==> src/rtl/port_display_pacer_pkg.sv <==
// Shared types and board constants for the port display pacer.
package port_display_pacer_pkg;

    typedef enum logic {IDLE, SHOW} pacer_state_t;

    // Motherboard system clock; one second of display time at this rate.
    localparam int unsigned MB_CLK_HZ = 33_000_000;

endpackage

==> src/rtl/port_display_pacer_if.sv <==
// CPU output-port side of the pacer: write strobe/data in, display and status out.
interface port_display_pacer_if;

    logic       wr;
    logic [7:0] wd;
    logic       full;
    logic       ovf;
    logic [7:0] hex;
    logic       showing;

    modport master (output wr, wd, input full, ovf, hex, showing);
    modport slave  (input wr, wd, output full, ovf, hex, showing);

endinterface

==> src/rtl/port_display_pacer_fifo.sv <==
// Small show-ahead FIFO holding CPU port bytes until the display is free.
module sync_fifo #(
    parameter int WIDTH = 8,
    parameter int DEPTH = 4
) (
    input  logic             clk,
    input  logic             rst,
    input  logic             push,
    input  logic             pop,
    input  logic [WIDTH-1:0] din,
    output logic [WIDTH-1:0] dout,
    output logic             empty,
    output logic             full
);

    localparam int AW = $clog2(DEPTH);

    logic [AW:0]      wr_ptr, rd_ptr;
    logic [AW:0]      wr_ptr_nxt, rd_ptr_nxt;
    logic [WIDTH-1:0] mem [DEPTH];

    // Next pointer values; the extra MSB separates full from empty.
    always_comb begin
        wr_ptr_nxt = push ? wr_ptr + 1'b1 : wr_ptr;
        rd_ptr_nxt = pop  ? rd_ptr + 1'b1 : rd_ptr;
    end

    // Pointer registers and registered full flag.
    always_ff @(posedge clk) begin
        if (rst) begin
            wr_ptr <= '0;
            rd_ptr <= '0;
            full   <= 1'b0;
        end else begin
            wr_ptr <= wr_ptr_nxt;
            rd_ptr <= rd_ptr_nxt;
            full   <= (wr_ptr_nxt[AW] != rd_ptr_nxt[AW]) &&
                      (wr_ptr_nxt[AW-1:0] == rd_ptr_nxt[AW-1:0]);
        end
    end

    // Storage; a push into a full FIFO with a pop overwrites the slot being read out.
    always_ff @(posedge clk) begin
        if (push) mem[wr_ptr[AW-1:0]] <= din;
    end

    assign dout  = mem[rd_ptr[AW-1:0]];
    assign empty = (wr_ptr == rd_ptr);

endmodule

==> src/rtl/port_display_pacer.sv <==
// Paces CPU output-port bytes onto the two hex LED digits, one byte per hold window.
//
// state | meaning
// IDLE  | no hold window running; HEX keeps the last byte shown
// SHOW  | a byte is on HEX and its hold window is counting
module port_display_pacer
    import port_display_pacer_pkg::*;
#(
    parameter int DEPTH       = 4,
    parameter int HOLD_CYCLES = MB_CLK_HZ
) (
    input  logic clk_33,
    input  logic rst,
    port_display_pacer_if.slave port
);

    localparam int              CW        = $clog2(HOLD_CYCLES);
    localparam logic [CW-1:0]   HOLD_LAST = CW'(HOLD_CYCLES - 1);

    pacer_state_t  state;
    logic [CW-1:0] hold_cnt;
    logic [7:0]    hex_q;
    logic          showing_q;
    logic          ovf_q;
    logic          empty_q;
    logic          fifo_empty, fifo_full;
    logic [7:0]    head;
    logic          pop, push;

    // Pop at the start of a window; a full FIFO still accepts a write on a pop cycle.
    always_comb begin
        pop = 1'b0;
        if (state == IDLE) pop = !empty_q;
        else               pop = (hold_cnt == HOLD_LAST) && !fifo_empty;
        push = port.wr && (!fifo_full || pop);
    end

    sync_fifo #(.WIDTH(8), .DEPTH(DEPTH)) u_fifo (
        .clk   (clk_33),
        .rst   (rst),
        .push  (push),
        .pop   (pop),
        .din   (port.wd),
        .dout  (head),
        .empty (fifo_empty),
        .full  (fifo_full)
    );

    // Display FSM. IDLE looks at a one-cycle-late empty flag so a fresh byte
    // lands on HEX two edges after its write; SHOW uses the live flag so a byte
    // written late in a window still follows it without a gap.
    always_ff @(posedge clk_33) begin
        if (rst) begin
            state     <= IDLE;
            hold_cnt  <= '0;
            hex_q     <= 8'h00;
            showing_q <= 1'b0;
            ovf_q     <= 1'b0;
            empty_q   <= 1'b1;
        end else begin
            empty_q <= fifo_empty;
            if (port.wr && !push) ovf_q <= 1'b1;
            case (state)
                IDLE: begin
                    if (pop) begin
                        hex_q     <= head;
                        hold_cnt  <= '0;
                        showing_q <= 1'b1;
                        state     <= SHOW;
                    end
                end
                SHOW: begin
                    if (hold_cnt == HOLD_LAST) begin
                        if (pop) begin
                            hex_q    <= head;
                            hold_cnt <= '0;
                        end else begin
                            showing_q <= 1'b0;
                            state     <= IDLE;
                        end
                    end else begin
                        hold_cnt <= hold_cnt + 1'b1;
                    end
                end
                default: state <= IDLE;
            endcase
        end
    end

    assign port.full    = fifo_full;
    assign port.ovf     = ovf_q;
    assign port.hex     = hex_q;
    assign port.showing = showing_q;

endmodule
==> src/flat_wrapper.sv <==
// flat-port wrapper written by rule: the top's interface ports become plain ports
module port_display_pacer_flat import port_display_pacer_pkg::*;
#(
    parameter int DEPTH       = 4,
    parameter int HOLD_CYCLES = MB_CLK_HZ
)
  (clk_33, rst, port_wr, port_wd, port_full, port_ovf, port_hex, port_showing);
  port_display_pacer_if port_i ();
  input  logic clk_33;
  input  logic rst;
  input wire logic [$bits(port_i.wr)-1:0] port_wr;
  input wire logic [$bits(port_i.wd)-1:0] port_wd;
  output wire logic [$bits(port_i.full)-1:0] port_full;
  output wire logic [$bits(port_i.ovf)-1:0] port_ovf;
  output wire logic [$bits(port_i.hex)-1:0] port_hex;
  output wire logic [$bits(port_i.showing)-1:0] port_showing;
  assign port_i.wr = port_wr;
  assign port_i.wd = port_wd;
  assign port_full = port_i.full;
  assign port_ovf = port_i.ovf;
  assign port_hex = port_i.hex;
  assign port_showing = port_i.showing;
  port_display_pacer #(.DEPTH(DEPTH), .HOLD_CYCLES(HOLD_CYCLES)) u_core (.clk_33(clk_33), .rst(rst), .port(port_i));
endmodule
==> config.mk <==
export PLATFORM = ihp-sg13g2
export DESIGN_NAME = port_display_pacer_flat
export DESIGN_NICKNAME = d
export VERILOG_FILES = /design/src/rtl/port_display_pacer_pkg.sv /design/src/rtl/port_display_pacer_if.sv /design/src/rtl/port_display_pacer_fifo.sv /design/src/rtl/port_display_pacer.sv /design/src/flat_wrapper.sv
export SDC_FILE = /design/constraint.sdc
export NUM_CORES = 1
export LEC_CHECK = 0
export BUFFER_PORTS_ARGS = -buffer_cell sg13g2_buf_2
export CAP_MARGIN = 20
export CELL_PAD_IN_SITES_DETAIL_PLACEMENT = 2
export CELL_PAD_IN_SITES_GLOBAL_PLACEMENT = 2
export CORE_AREA = 18 18 158 134
export CTS_CLUSTER_DIAMETER = 100
export DETAILED_ROUTE_END_ITERATION = 12
export DIE_AREA = 0 0 176 152
export PLACE_DENSITY_LB_ADDON = 0.1
export SETUP_SLACK_MARGIN = 0.2
export SYNTH_ARGS = -nofsm -noshare
export SYNTH_HDL_FRONTEND = slang
export SYNTH_SLANG_ARGS = --single-unit
export TNS_END_PERCENT = 20
==> constraint.sdc <==
create_clock -name clk_33 -period 4.35 [get_ports clk_33]
set_clock_uncertainty 0.05 [all_clocks]
set_input_delay 0.2175 -clock clk_33 [delete_from_list [all_inputs] [get_ports clk_33]]
set_output_delay 0.2175 -clock clk_33 [all_outputs]
set_load 0.03 [all_outputs]
==> impl_results.md, run 1 <==
- Die area: 26800 um^2
- Pre-antenna DRT Iters: 4
- Root Driver: buf_8
- Yosys cell types: 35
- Diodes inserted: 0
- DR vias/cell: 6.17
- Vias in the first global route: 3414
- Required @ worst endpoint: 4.47 ns
- Worst hold path type: in -> reg
- Tot GR Track Use: 0.0789
- Finished Layout Cells: 489
- Worst-Margin Slew: 0.458 ns
- CTS Buffer Depth: 2
- Max-cap violations: 0
- Setup Fix Bufs, Post-CTS: 0
- Metal3 routed wirelength: 6.89 mm
- Post-Place Cells: 468
- Final Max Slew Viols: 0
- Synthesized flop and latch total: 76
- Critical path class: reg -> reg
- Cell leakage power: 0.492 uW
- CP top delay family: simple AND/OR/NAND/NOR gates
- R2R Path Start: u_core.hold_cnt[0]
- First-pass GRT wire length: 23.9 mm
- Maximum clock rate: 468 MHz
- Gr ovfl total: 0
- Post-CTS Hold Buffers: 0
- Final hold vios: 0
- Max VDD drop: 5.77 mV
- Reg clk slew, reported paths: 0.03 ns
- Die width: 176 um
- Via count: 3017
- WL Metal4: 152 um
- Period utilization: 0.492
- Cell area after synthesis: 7100 um^2
- Pwr Total: 2190 uW
- Die height: 152 um
- Average size of a mapped cell: 19.1 um^2
- Placer Congestion: 0.444
- Slew headroom: 0.817
- Crit-path slowest cell: nor3_2
- Taps Inserted: 0
- Hold depth: 2
- Worst path cell trace: nand4_1, nor4_2, and4_2, o21ai_1, nor3_2, mux2_1
- Register-to-Register Path Depth: 6
- # IOs: 22
- Port-buffer cells: 21
- RSZ-0062 raised after global routing: no
- Cell Rows: 30
- Register-to-register setup slack: 2.21 ns
- Sequential area share after synthesis: 0.524
- Data arrival time of the critical path: 2.26 ns
- CP max stage delay: 0.41 ns
- Post-CTS sizing: 0
- # clock sinks: 76
- Htree depth: 4
- Ys Warns: 1
- Hold Slack: 0.0256 ns
- Share of cells above drive strength 1: 0.0961
- Initial cell density of the core: 0.448
- Run status: complete, but fails checks
- Startpoint Class: flip-flop
- Wire length per cell: 30.4 um
- Fillers: 943
- Critical R2R Capture: u_core.u_fifo.mem[0][5]
- DPL Wire Length: 10.9 mm
- Largest net degree at the start of global routing: 17
- Skew-Pair Late Insertion Delay: 0.30 ns
- Area growth syn-to-layout: 21.2%
- CP Buf/Inv Count: 0
- Final ANT Viol Nets: 0
- CTS tree: built
- Failing checks: fanout limit
- Setup-failing EPs final: 0
- CTS Buf Count: 17
- Cells after synthesis: 371
- Final period demand of the worst path: 2.14 ns
- Initial antenna violation count: 0
- Layout net count: 498
- Hold Crit Start: rst
- 1st-iter DRT viols: 162
- Max-fanout violation count: 1
- Final wirelength: 14.9 mm
- Metal2 WL: 7.83 mm
- WHS Endpoint: u_core.hold_cnt[5]
- Crit Path Max Fanout: 8
- Remaining DRCs: 0
- Pwr Density: 254 nW/um^2
- Crit. End Element: flip-flop
- Core Area: 15800 um^2
- Setup TNS: 0 ns
==> sequential cells by signal, summed over array words and instances (netlist names) <==
name / cells
u_core.port.ovf: 1
u_core.port.hex: 8
u_core.state: 1
u_core.port.showing: 1
u_core.empty_q: 1
u_core.u_fifo.wr_ptr: 3
u_core.u_fifo.mem: 32
u_core.u_fifo.rd_ptr: 3
u_core.hold_cnt: 25
u_core.u_fifo.full: 1
==> placed cells by master (no fill, tap or decap), types with 6 or more instances in the layout <==
| master | instances |
|---|---|
| nor3_1 | 8 |
| buf_2 | 21 |
| nor4_1 | 8 |
| mux2_1 | 40 |
| tiehi | 76 |
| a21oi_1 | 40 |
| nand2_1 | 40 |
| nor2_1 | 20 |
| and2_1 | 6 |
| inv_1 | 14 |
| buf_16 | 16 |
| mux4_1 | 8 |
| buf_1 | 18 |
| nand3_1 | 11 |
| xnor2_1 | 9 |
| dfrbpq_1 | 76 |
| o21ai_1 | 16 |
| nand4_1 | 13 |
| xor2_1 | 6 |
==> Yosys cell counts <==
master | instances | area share
nand3_1 | 11 | 0.014
mux4_1 | 8 | 0.043
and3_1 | 3 | 0.0054
nor3_2 | 2 | 0.0046
nor3_1 | 8 | 0.010
buf_4 | 1 | 0.0020
a22oi_1 | 4 | 0.0061
xnor2_1 | 9 | 0.018
inv_1 | 10 | 0.0077
tiehi | 1 | 0.0010
and4_1 | 1 | 0.0020
dfrbpq_1 | 76 | 0.52
nor2b_1 | 2 | 0.0026
nor4_1 | 8 | 0.012
a21oi_2 | 1 | 0.0020
nand2b_1 | 5 | 0.0064
nand4_1 | 13 | 0.020
nor2_2 | 1 | 0.0015
buf_1 | 15 | 0.015
or3_1 | 2 | 0.0036
nand3b_1 | 4 | 0.0072
or2_1 | 5 | 0.0064
and4_2 | 1 | 0.0023
a221oi_1 | 2 | 0.0041
a21o_1 | 4 | 0.0072
o21ai_1 | 16 | 0.020
xor2_1 | 6 | 0.012
or4_1 | 1 | 0.0020
nand2_1 | 40 | 0.041
nor4_2 | 4 | 0.012
a21oi_1 | 40 | 0.051
nor2_1 | 20 | 0.020
and2_1 | 6 | 0.0077
mux2_1 | 40 | 0.10
buf_2 | 1 | 0.0013
==> logic make-up (layout without fill, tap and decap cells) <==
family	count (synthesis)	after routing	share of synthesized area
simple gates	137	137	0.182
xor+xnor	15	15	0.0307
compound gates	67	67	0.0909
flops	76	76	0.524
other cells	1	76	0.00102
buf+inv	27	70	0.0263
mux	48	48	0.145
==> where the power goes <==
group | switching, uW | internal, uW
Clock | 239 | 552
Combinational | 124 | 115
Sequential | 50.1 | 1110
==> area by class of cell <==
| class | count | area [um^2] | area share |
|---|---|---|---|
| Inverter | 10 | 54.4 | 0.00633 |
| Clock inverter | 4 | 21.8 | 0.00253 |
| Clock buffer | 17 | 749 | 0.0871 |
| Timing Repair Buffer | 39 | 321 | 0.0373 |
| Sequential cell | 76 | 3720 | 0.433 |
| Multi-Input combinational cell | 267 | 3180 | 0.370 |
| Tie cell | 76 | 552 | 0.0641 |
==> per-layer routing <==
layer,vias up,track usage,share of wire
Metal5,-,0,0
Metal3,27,0.129,0.46
Metal4,0,0,0.010
Metal2,1431,0.194,0.53
Metal1,1559,-,-
==> worst max path at each step <==
stage	from	end	slack, ns	cells after the start
after global placement	u_core.hold_cnt[0]	u_core.u_fifo.mem[1][1]	2.33	6
after global routing	u_core.hold_cnt[0]	u_core.u_fifo.mem[1][2]	2.06	6
after detailed placement	u_core.hold_cnt[0]	u_core.u_fifo.mem[2][4]	2.28	6
after CTS	u_core.hold_cnt[0]	u_core.u_fifo.mem[2][7]	2.25	6
after floorplan	u_core.hold_cnt[0]	u_core.u_fifo.mem[0][0]	2.68	6
final	u_core.hold_cnt[0]	u_core.u_fifo.mem[0][5]	2.21	6
==> through the flow <==
step	area, um^2	util	setup WS [ns]
global route	8610	0.543	2.06
detailed placement	7830	0.495	2.28
global placement	7830	0.495	2.33
finish	8610	0.543	2.21
floorplan	7650	-	2.68
CTS	8610	0.543	2.25
(Power assumes the default switching activity.)
==> inputs of run 2 (changes only) <==
CORE_AREA = 18 18 170 143   (was 18 18 158 134)
DIE_AREA = 0 0 188 161   (was 0 0 176 152)
clock period = 1.7 ns   (was 4.35 ns; I/O delays follow)
==> impl_results.md, run 2 (synthesis gave the netlist of run 1 again) <==
- CP Buf/Inv Count: 2 (+2)
- WL Metal4: 156 um (+2.6%)
- Largest net degree at the start of global routing: 17 (unchanged)
- CTS Buf Count: 17 (unchanged)
- Gr ovfl total: 0 (unchanged)
- Grt Metal2 use: 0.177 (-0.0176)
- Area growth syn-to-layout: 38.1%
- CTS Buffer Depth: 2 (unchanged)
- Cell leakage power: 0.591 uW (+20%)
- Pre-antenna DRT Iters: 4 (unchanged)
- Maximum clock rate: 623 MHz (+33%)
- Worst Slack Setup Final: 0.0960 ns (-2.12 ns)
- First-pass GRT wire length: 25.3 mm (+5.8%)
- Max-cap violations: 0 (unchanged)
- Die width: 188 um (+6.8%)
- Core Area: 18300 um^2 (+16%)
- Initial cell density of the core: 0.387 (-0.0613)
- Final hold vios: 0 (unchanged)
- 1st-iter DRT viols: 140 (-14%)
- Pwr Density: 591 nW/um^2 (+130%)
- Tot GR Track Use: 0.0732 (-0.00572)
- DR vias/cell: 5.71 (-7.5%)
- Failing checks: fanout limit
- Final wirelength: 16.1 mm (+8.1%)
- # clock sinks: 76 (unchanged)
- Die area: 30300 um^2 (+13%)
- Metal4 GRT Util: 0.00149 (+0.00149)
- Crit-path most repeated cell: buf_2
- Hold Crit Start: port_wr
- Skew-Pair Late Insertion Delay: 0.29 ns (about the same)
- Critical path startpoint: u_core.u_fifo.rd_ptr[2]
- Cell area after layout: 9810 um^2 (+14%)
- Fillers: 1093 (+16%)
- Initial antenna violation count: 0 (unchanged)
- Cell Rows: 32 (+6.7%)
- Die height: 161 um (+5.9%)
- Commonest non-fill, non-tap cells in the layout: tiehi (76), dfrbpq_1 (66), buf_1 (63)
- DPL Wire Length: 11.1 mm (+2.0%)
- Max reg flops: 32 (unchanged)
- R2R Path Start: u_core.u_fifo.rd_ptr[2]
- Wire length per cell: 27.9 um (-8.4%)
- Post-Route Utilization: 0.535 (-0.00869)
- Metal3 routed wirelength: 7.57 mm (+9.9%)
- CP max stage delay: 0.22 ns (-0.19 ns)
- Run status: complete, but fails checks
- Period utilization: 0.944 (+0.452)
- Vias in the first global route: 3723 (+9.1%)
- RSZ-0062 raised after global routing: yes
- Max-fanout violation count: 1 (unchanged)
- Taps Inserted: 0 (unchanged)
- Required @ worst endpoint: 1.80 ns (-2.67 ns)
- Startpoint Class: flip-flop
- Share of cells above drive strength 1: 0.210 (+0.114)
- CP top delay family: simple AND/OR/NAND/NOR gates
- Data arrival time of the critical path: 1.71 ns (-0.55 ns)
- # IOs: 22 (unchanged)
- Post-Place Setup Slack: -0.0243 ns (-2.30 ns)
- Crit. End Element: flip-flop
- Diodes inserted: 0 (unchanged)
- Hold Slack: 0.0137 ns (-0.0119 ns)
- Slew headroom: 0.846 (+0.0284)
- Crit-path slowest cell: dfrbpq_1
- Setup-failing EPs final: 0 (unchanged)
- Placed inst area: 8160 um^2 (+4.2%)
- Via count: 3294 (+9.2%)
- Reg clk slew, reported paths: 0.03 ns (about the same)
- Crit Path Max Fanout: 5 (-3)
- Placer Congestion: 0.456 (+2.5%)
- Remaining DRCs: 0 (unchanged)
- Port-buffer cells: 21 (unchanged)
- Final period demand of the worst path: 1.60 ns (-0.534 ns)
- Worst path cell trace: xnor2_1, nand3_1, buf_2, nand4_1, buf_2, a21oi_1, nor4_1, nor4_2, a221oi_1
- Worst-Margin Slew: 0.387 ns (-0.0711 ns)
- Global routing usage on Metal3: 0.122 (-0.00708)
- Gr busiest metal: Metal2
- Worst hold path type: in -> reg
- Commonest non-fill, non-tap cell in the layout: tiehi
- Critical path class: reg -> reg
- Final Max Slew Viols: 0 (unchanged)
- Root Driver: buf_8
- CTS tree: built
- Final ANT Viol Nets: 0 (unchanged)
- Max VDD drop: 6.44 mV (+12%)
- Metal2 WL: 8.35 mm (+6.6%)
- Layout net count: 576 (+16%)
- Htree depth: 4 (unchanged)
==> run 2: area by class of cell <==
class                           count  area [um^2]  area share
Multi-Input combinational cell    267         3350       0.342
Clock inverter                      4         21.8     0.00222
Timing Repair Buffer              117         1270       0.129
Sequential cell                    76         3740       0.381
Clock buffer                       27          822      0.0838
Tie cell                           76          552      0.0562
Inverter                           10         54.4     0.00555
==> run 2: path summary, 6_finish.rpt <==
| check | end | slack (ns) | depth (start not counted) |
|---|---|---|---|
| worst min-delay path | u_core.port.ovf | 0.01 | 3 |
| worst max register to register | u_core.u_fifo.full | 0.1 | 9 |
| worst max-delay path | u_core.u_fifo.full | 0.1 | 9 |
| worst min register to register | u_core.port.hex[7] | 0.25 | 2 |
==> run 2: timing repair <==
item	in CTS	in global routing
hold buffers	8	1
pin swaps	17	31
setup endpoints to repair	62	67
setup buffers	24	10
endpoints found under the hold margin	33	4
gates resized for setup	21	54
==> run 2: worst reg2reg max path: cells and delay by family (launching register included) <==
kind	cells	stage delay (ns)
xor gates and xnor gates	1	0.16
and+or+nand+nor	4	0.51
buffers and inverters	2	0.23
DFF	1	0.22
AOI/OAI and AO/OA	2	0.29
==> run 2: per-layer routing <==
metal   part of all wire  vias up
Metal5                 0        -
Metal4            0.0097        0
Metal3              0.47       26
Metal2              0.52     1536
Metal1                 -     1732
==> run 2: stage by stage <==
| step | total power, uW | cells | setup TNS (ns) |
|---|---|---|---|
| finish | 5790 | 577 | 0 |
| CTS | 5780 | 566 | 0 |
| global route | 6010 | 577 | -0.0302 |
| global placement | 3580 | 503 | 0 |
| detailed placement | 3600 | 503 | -0.0243 |
| floorplan | 3380 | 446 | 0 |
==> run 2: where the power goes <==
group | internal (uW) | switching (uW)
combinational | 375 | 360
clock | 1480 | 638
sequential | 2830 | 111
total | 4690 | 1110
==> inputs of run 3 (changes only) <==
CELL_PAD_IN_SITES_DETAIL_PLACEMENT = 1   (was 2)
==> impl_results.md, run 3 (synthesis gave the netlist of run 1 again) <==
- RSZ-0062 raised after global routing: yes
- Final ANT Viol Nets: 0 (unchanged)
- Max reg flops: 32 (unchanged)
- Cell area after layout: 9710 um^2 (-0.96%)
- Final hold vios: 0 (unchanged)
- Via count: 3313 (+0.58%)
- Diodes inserted: 0 (unchanged)
- Worst-Margin Slew: 0.353 ns (-0.0339 ns)
- Worst hold path type: reg -> reg
- Hold depth: 2 (-1)
- R2R Path Start: u_core.hold_cnt[0]
- Share of cells above drive strength 1: 0.168 (-0.0414)
- WL Metal4: 205 um (+31%)
- Taps Inserted: 0 (unchanged)
- Die width: 188 um (unchanged)
- Startpoint Class: flip-flop
- Placed inst area: 8160 um^2 (unchanged)
- Register-to-register setup slack: 0.10 ns (about the same)
- Fillers: 1203 (+10%)
- Worst Slack Setup Final: 0.101 ns (+0.00508 ns)
- Max VDD drop: 6.38 mV (-0.99%)
- Cell Rows: 32 (unchanged)
- Pwr Total: 5740 uW (-0.93%)
- Pwr Density: 591 nW/um^2 (about the same)
- Max-cap violations: 0 (unchanged)
- Slew headroom: 0.859 (+0.0135)
- Skew-Pair Late Insertion Delay: 0.29 ns (about the same)
- Initial cell density of the core: 0.387 (unchanged)
- First-pass GRT wire length: 24.0 mm (-5.0%)
- Worst path cell trace: nand4_1, buf_4, nor4_2, nand4_1, buf_2, a21oi_2, mux2_1, nor4_2, a221oi_1
- Tot GR Track Use: 0.0694 (-0.00386)
- Max-fanout violation count: 1 (unchanged)
- Cell leakage power: 0.545 uW (-7.8%)
- Vias in the first global route: 3672 (-1.4%)
- CTS tree: built
- Layout net count: 593 (+3.0%)
- # clock sinks: 76 (unchanged)
- Setup TNS: 0 ns (unchanged)
- Largest net degree at the start of global routing: 17 (unchanged)
- Crit. End Element: flip-flop
- Final Max Slew Viols: 0 (unchanged)
- Data arrival time of the critical path: 1.71 ns (about the same)
- Commonest non-fill, non-tap cell in the layout: buf_1
- Placer Congestion: 0.456 (unchanged)
- Required @ worst endpoint: 1.81 ns (about the same)
- Die height: 161 um (unchanged)
- Hold Crit Start: u_core.port.hex[0]
- Gr ovfl total: 0 (unchanged)
- Final period demand of the worst path: 1.60 ns (-0.00508 ns)
- Critical R2R Capture: u_core.u_fifo.full
- Reg clk slew, reported paths: 0.03 ns (about the same)
- DR vias/cell: 5.58 (-2.3%)
- # IOs: 22 (unchanged)
- Critical path class: reg -> reg
- Setup-failing EPs final: 0 (unchanged)
- Maximum clock rate: 625 MHz (+0.32%)
- Final wirelength: 15.3 mm (-4.9%)
- WHS Endpoint: u_core.port.hex[0]
- DPL Wire Length: 10.6 mm (-4.4%)
- CP max stage delay: 0.21 ns (about the same)
- Period utilization: 0.941 (-0.00299)
- Crit-path slowest cell: mux2_1
- Die area: 30300 um^2 (unchanged)
- Register-to-Register Path Depth: 9 (unchanged)
- Crit Path Max Fanout: 6 (+1)
- 1st-iter DRT viols: 172 (+23%)
- CTS Buffer Depth: 2 (unchanged)
- Wire length per cell: 25.7 um (-7.6%)
- Root Driver: buf_8
- Commonest non-fill, non-tap cells in the layout: buf_1 (91), tiehi (76), dfrbpq_1 (59)
- CTS Buf Count: 17 (unchanged)
- Core Area: 18300 um^2 (unchanged)
- Initial antenna violation count: 0 (unchanged)
- Run status: complete, but fails checks
- Area growth syn-to-layout: 36.8%
- Htree depth: 4 (unchanged)
- Remaining DRCs: 0 (unchanged)
- Pre-antenna DRT Iters: 4 (unchanged)
- Port-buffer cells: 21 (unchanged)
- Post-Place Setup Slack: -0.00641 ns (+0.0179 ns)
- Failing checks: fanout limit
- Metal3 routed wirelength: 7.25 mm (-4.2%)
- Metal2 WL: 7.83 mm (-6.2%)
-- run 3: cell count changes in the layout (fill, tap and decap cells not counted), sizes merged --
cell / previous run / this run
dlygate4sd3: 9 / 10
buf: 135 / 151
-- run 3: layer usage --
| layer | vias to the layer above | share of wire | global-route usage |
|---|---|---|---|
| Metal1 | 1769 | - | - |
| Metal2 | 1512 | 0.51 | 0.159 |
| Metal3 | 32 | 0.47 | 0.122 |
| Metal4 | 0 | 0.013 | 0.00149 |
| Metal5 | - | 0 | 0 |
-- run 3: how the worst max path moves through the flow --
| stage | cells after the start | end | from |
|---|---|---|---|
| 3_3_place_gp | 9 | u_core.hold_cnt[23] | u_core.hold_cnt[3] |
| 6_report | 9 | u_core.u_fifo.full | u_core.hold_cnt[0] |
| 5_1_grt | 9 | u_core.u_fifo.full | u_core.hold_cnt[12] |
| 3_5_place_dp | 8 | u_core.u_fifo.full | u_core.hold_cnt[23] |
| 2_1_floorplan | 6 | u_core.u_fifo.mem[0][0] | u_core.hold_cnt[16] |
| 4_1_cts | 8 | u_core.u_fifo.mem[3][5] | u_core.u_fifo.wr_ptr[2] |
-- run 3: worst max-delay path: cells and delay by family, from the launching register on --
kind | cells | cell delay, ns
AND/OR/NAND/NOR | 4 | 0.55
flip-flops | 1 | 0.19
AO/OA/AOI/OAI | 2 | 0.22
buffers and inverters | 2 | 0.25
multiplexers | 1 | 0.21
-- run 3: what timing repair did --
item,CTS,global route
hold endpoints to repair,34,0
hold buffers,10,0
setup buffers,29,21
setup endpoints to repair,56,65
gates resized for setup,19,24
pin swaps,20,15
-- run 3: metrics by stage --
| step | hold WS (ns) | std cells | utilization |
|---|---|---|---|
| 6_report | 0.239 | 594 | 0.529 |
| 5_1_grt | 0.256 | 594 | 0.529 |
| 4_1_cts | 0.245 | 573 | 0.515 |
| 3_5_place_dp | 0.225 | 503 | 0.445 |
| 3_3_place_gp | 0.224 | 503 | 0.445 |
| 2_1_floorplan | 0.149 | 446 | - |
-- run 3: area by class of cell --
cell class	count	area, um^2	share of cell area
sequential	76	3750	0.386
multi-input combinational	267	3260	0.336
timing repair buffer	134	1250	0.128
clock buffer	27	822	0.0846
tie	76	552	0.0568
inverter	10	54.4	0.00560
clock inverter	4	21.8	0.00224
-- run 3: power by group --
part | switching, uW | total (uW) | internal, uW
combinational | 345 | 698 | 353
sequential | 105 | 2940 | 2830
clock | 626 | 2110 | 1480
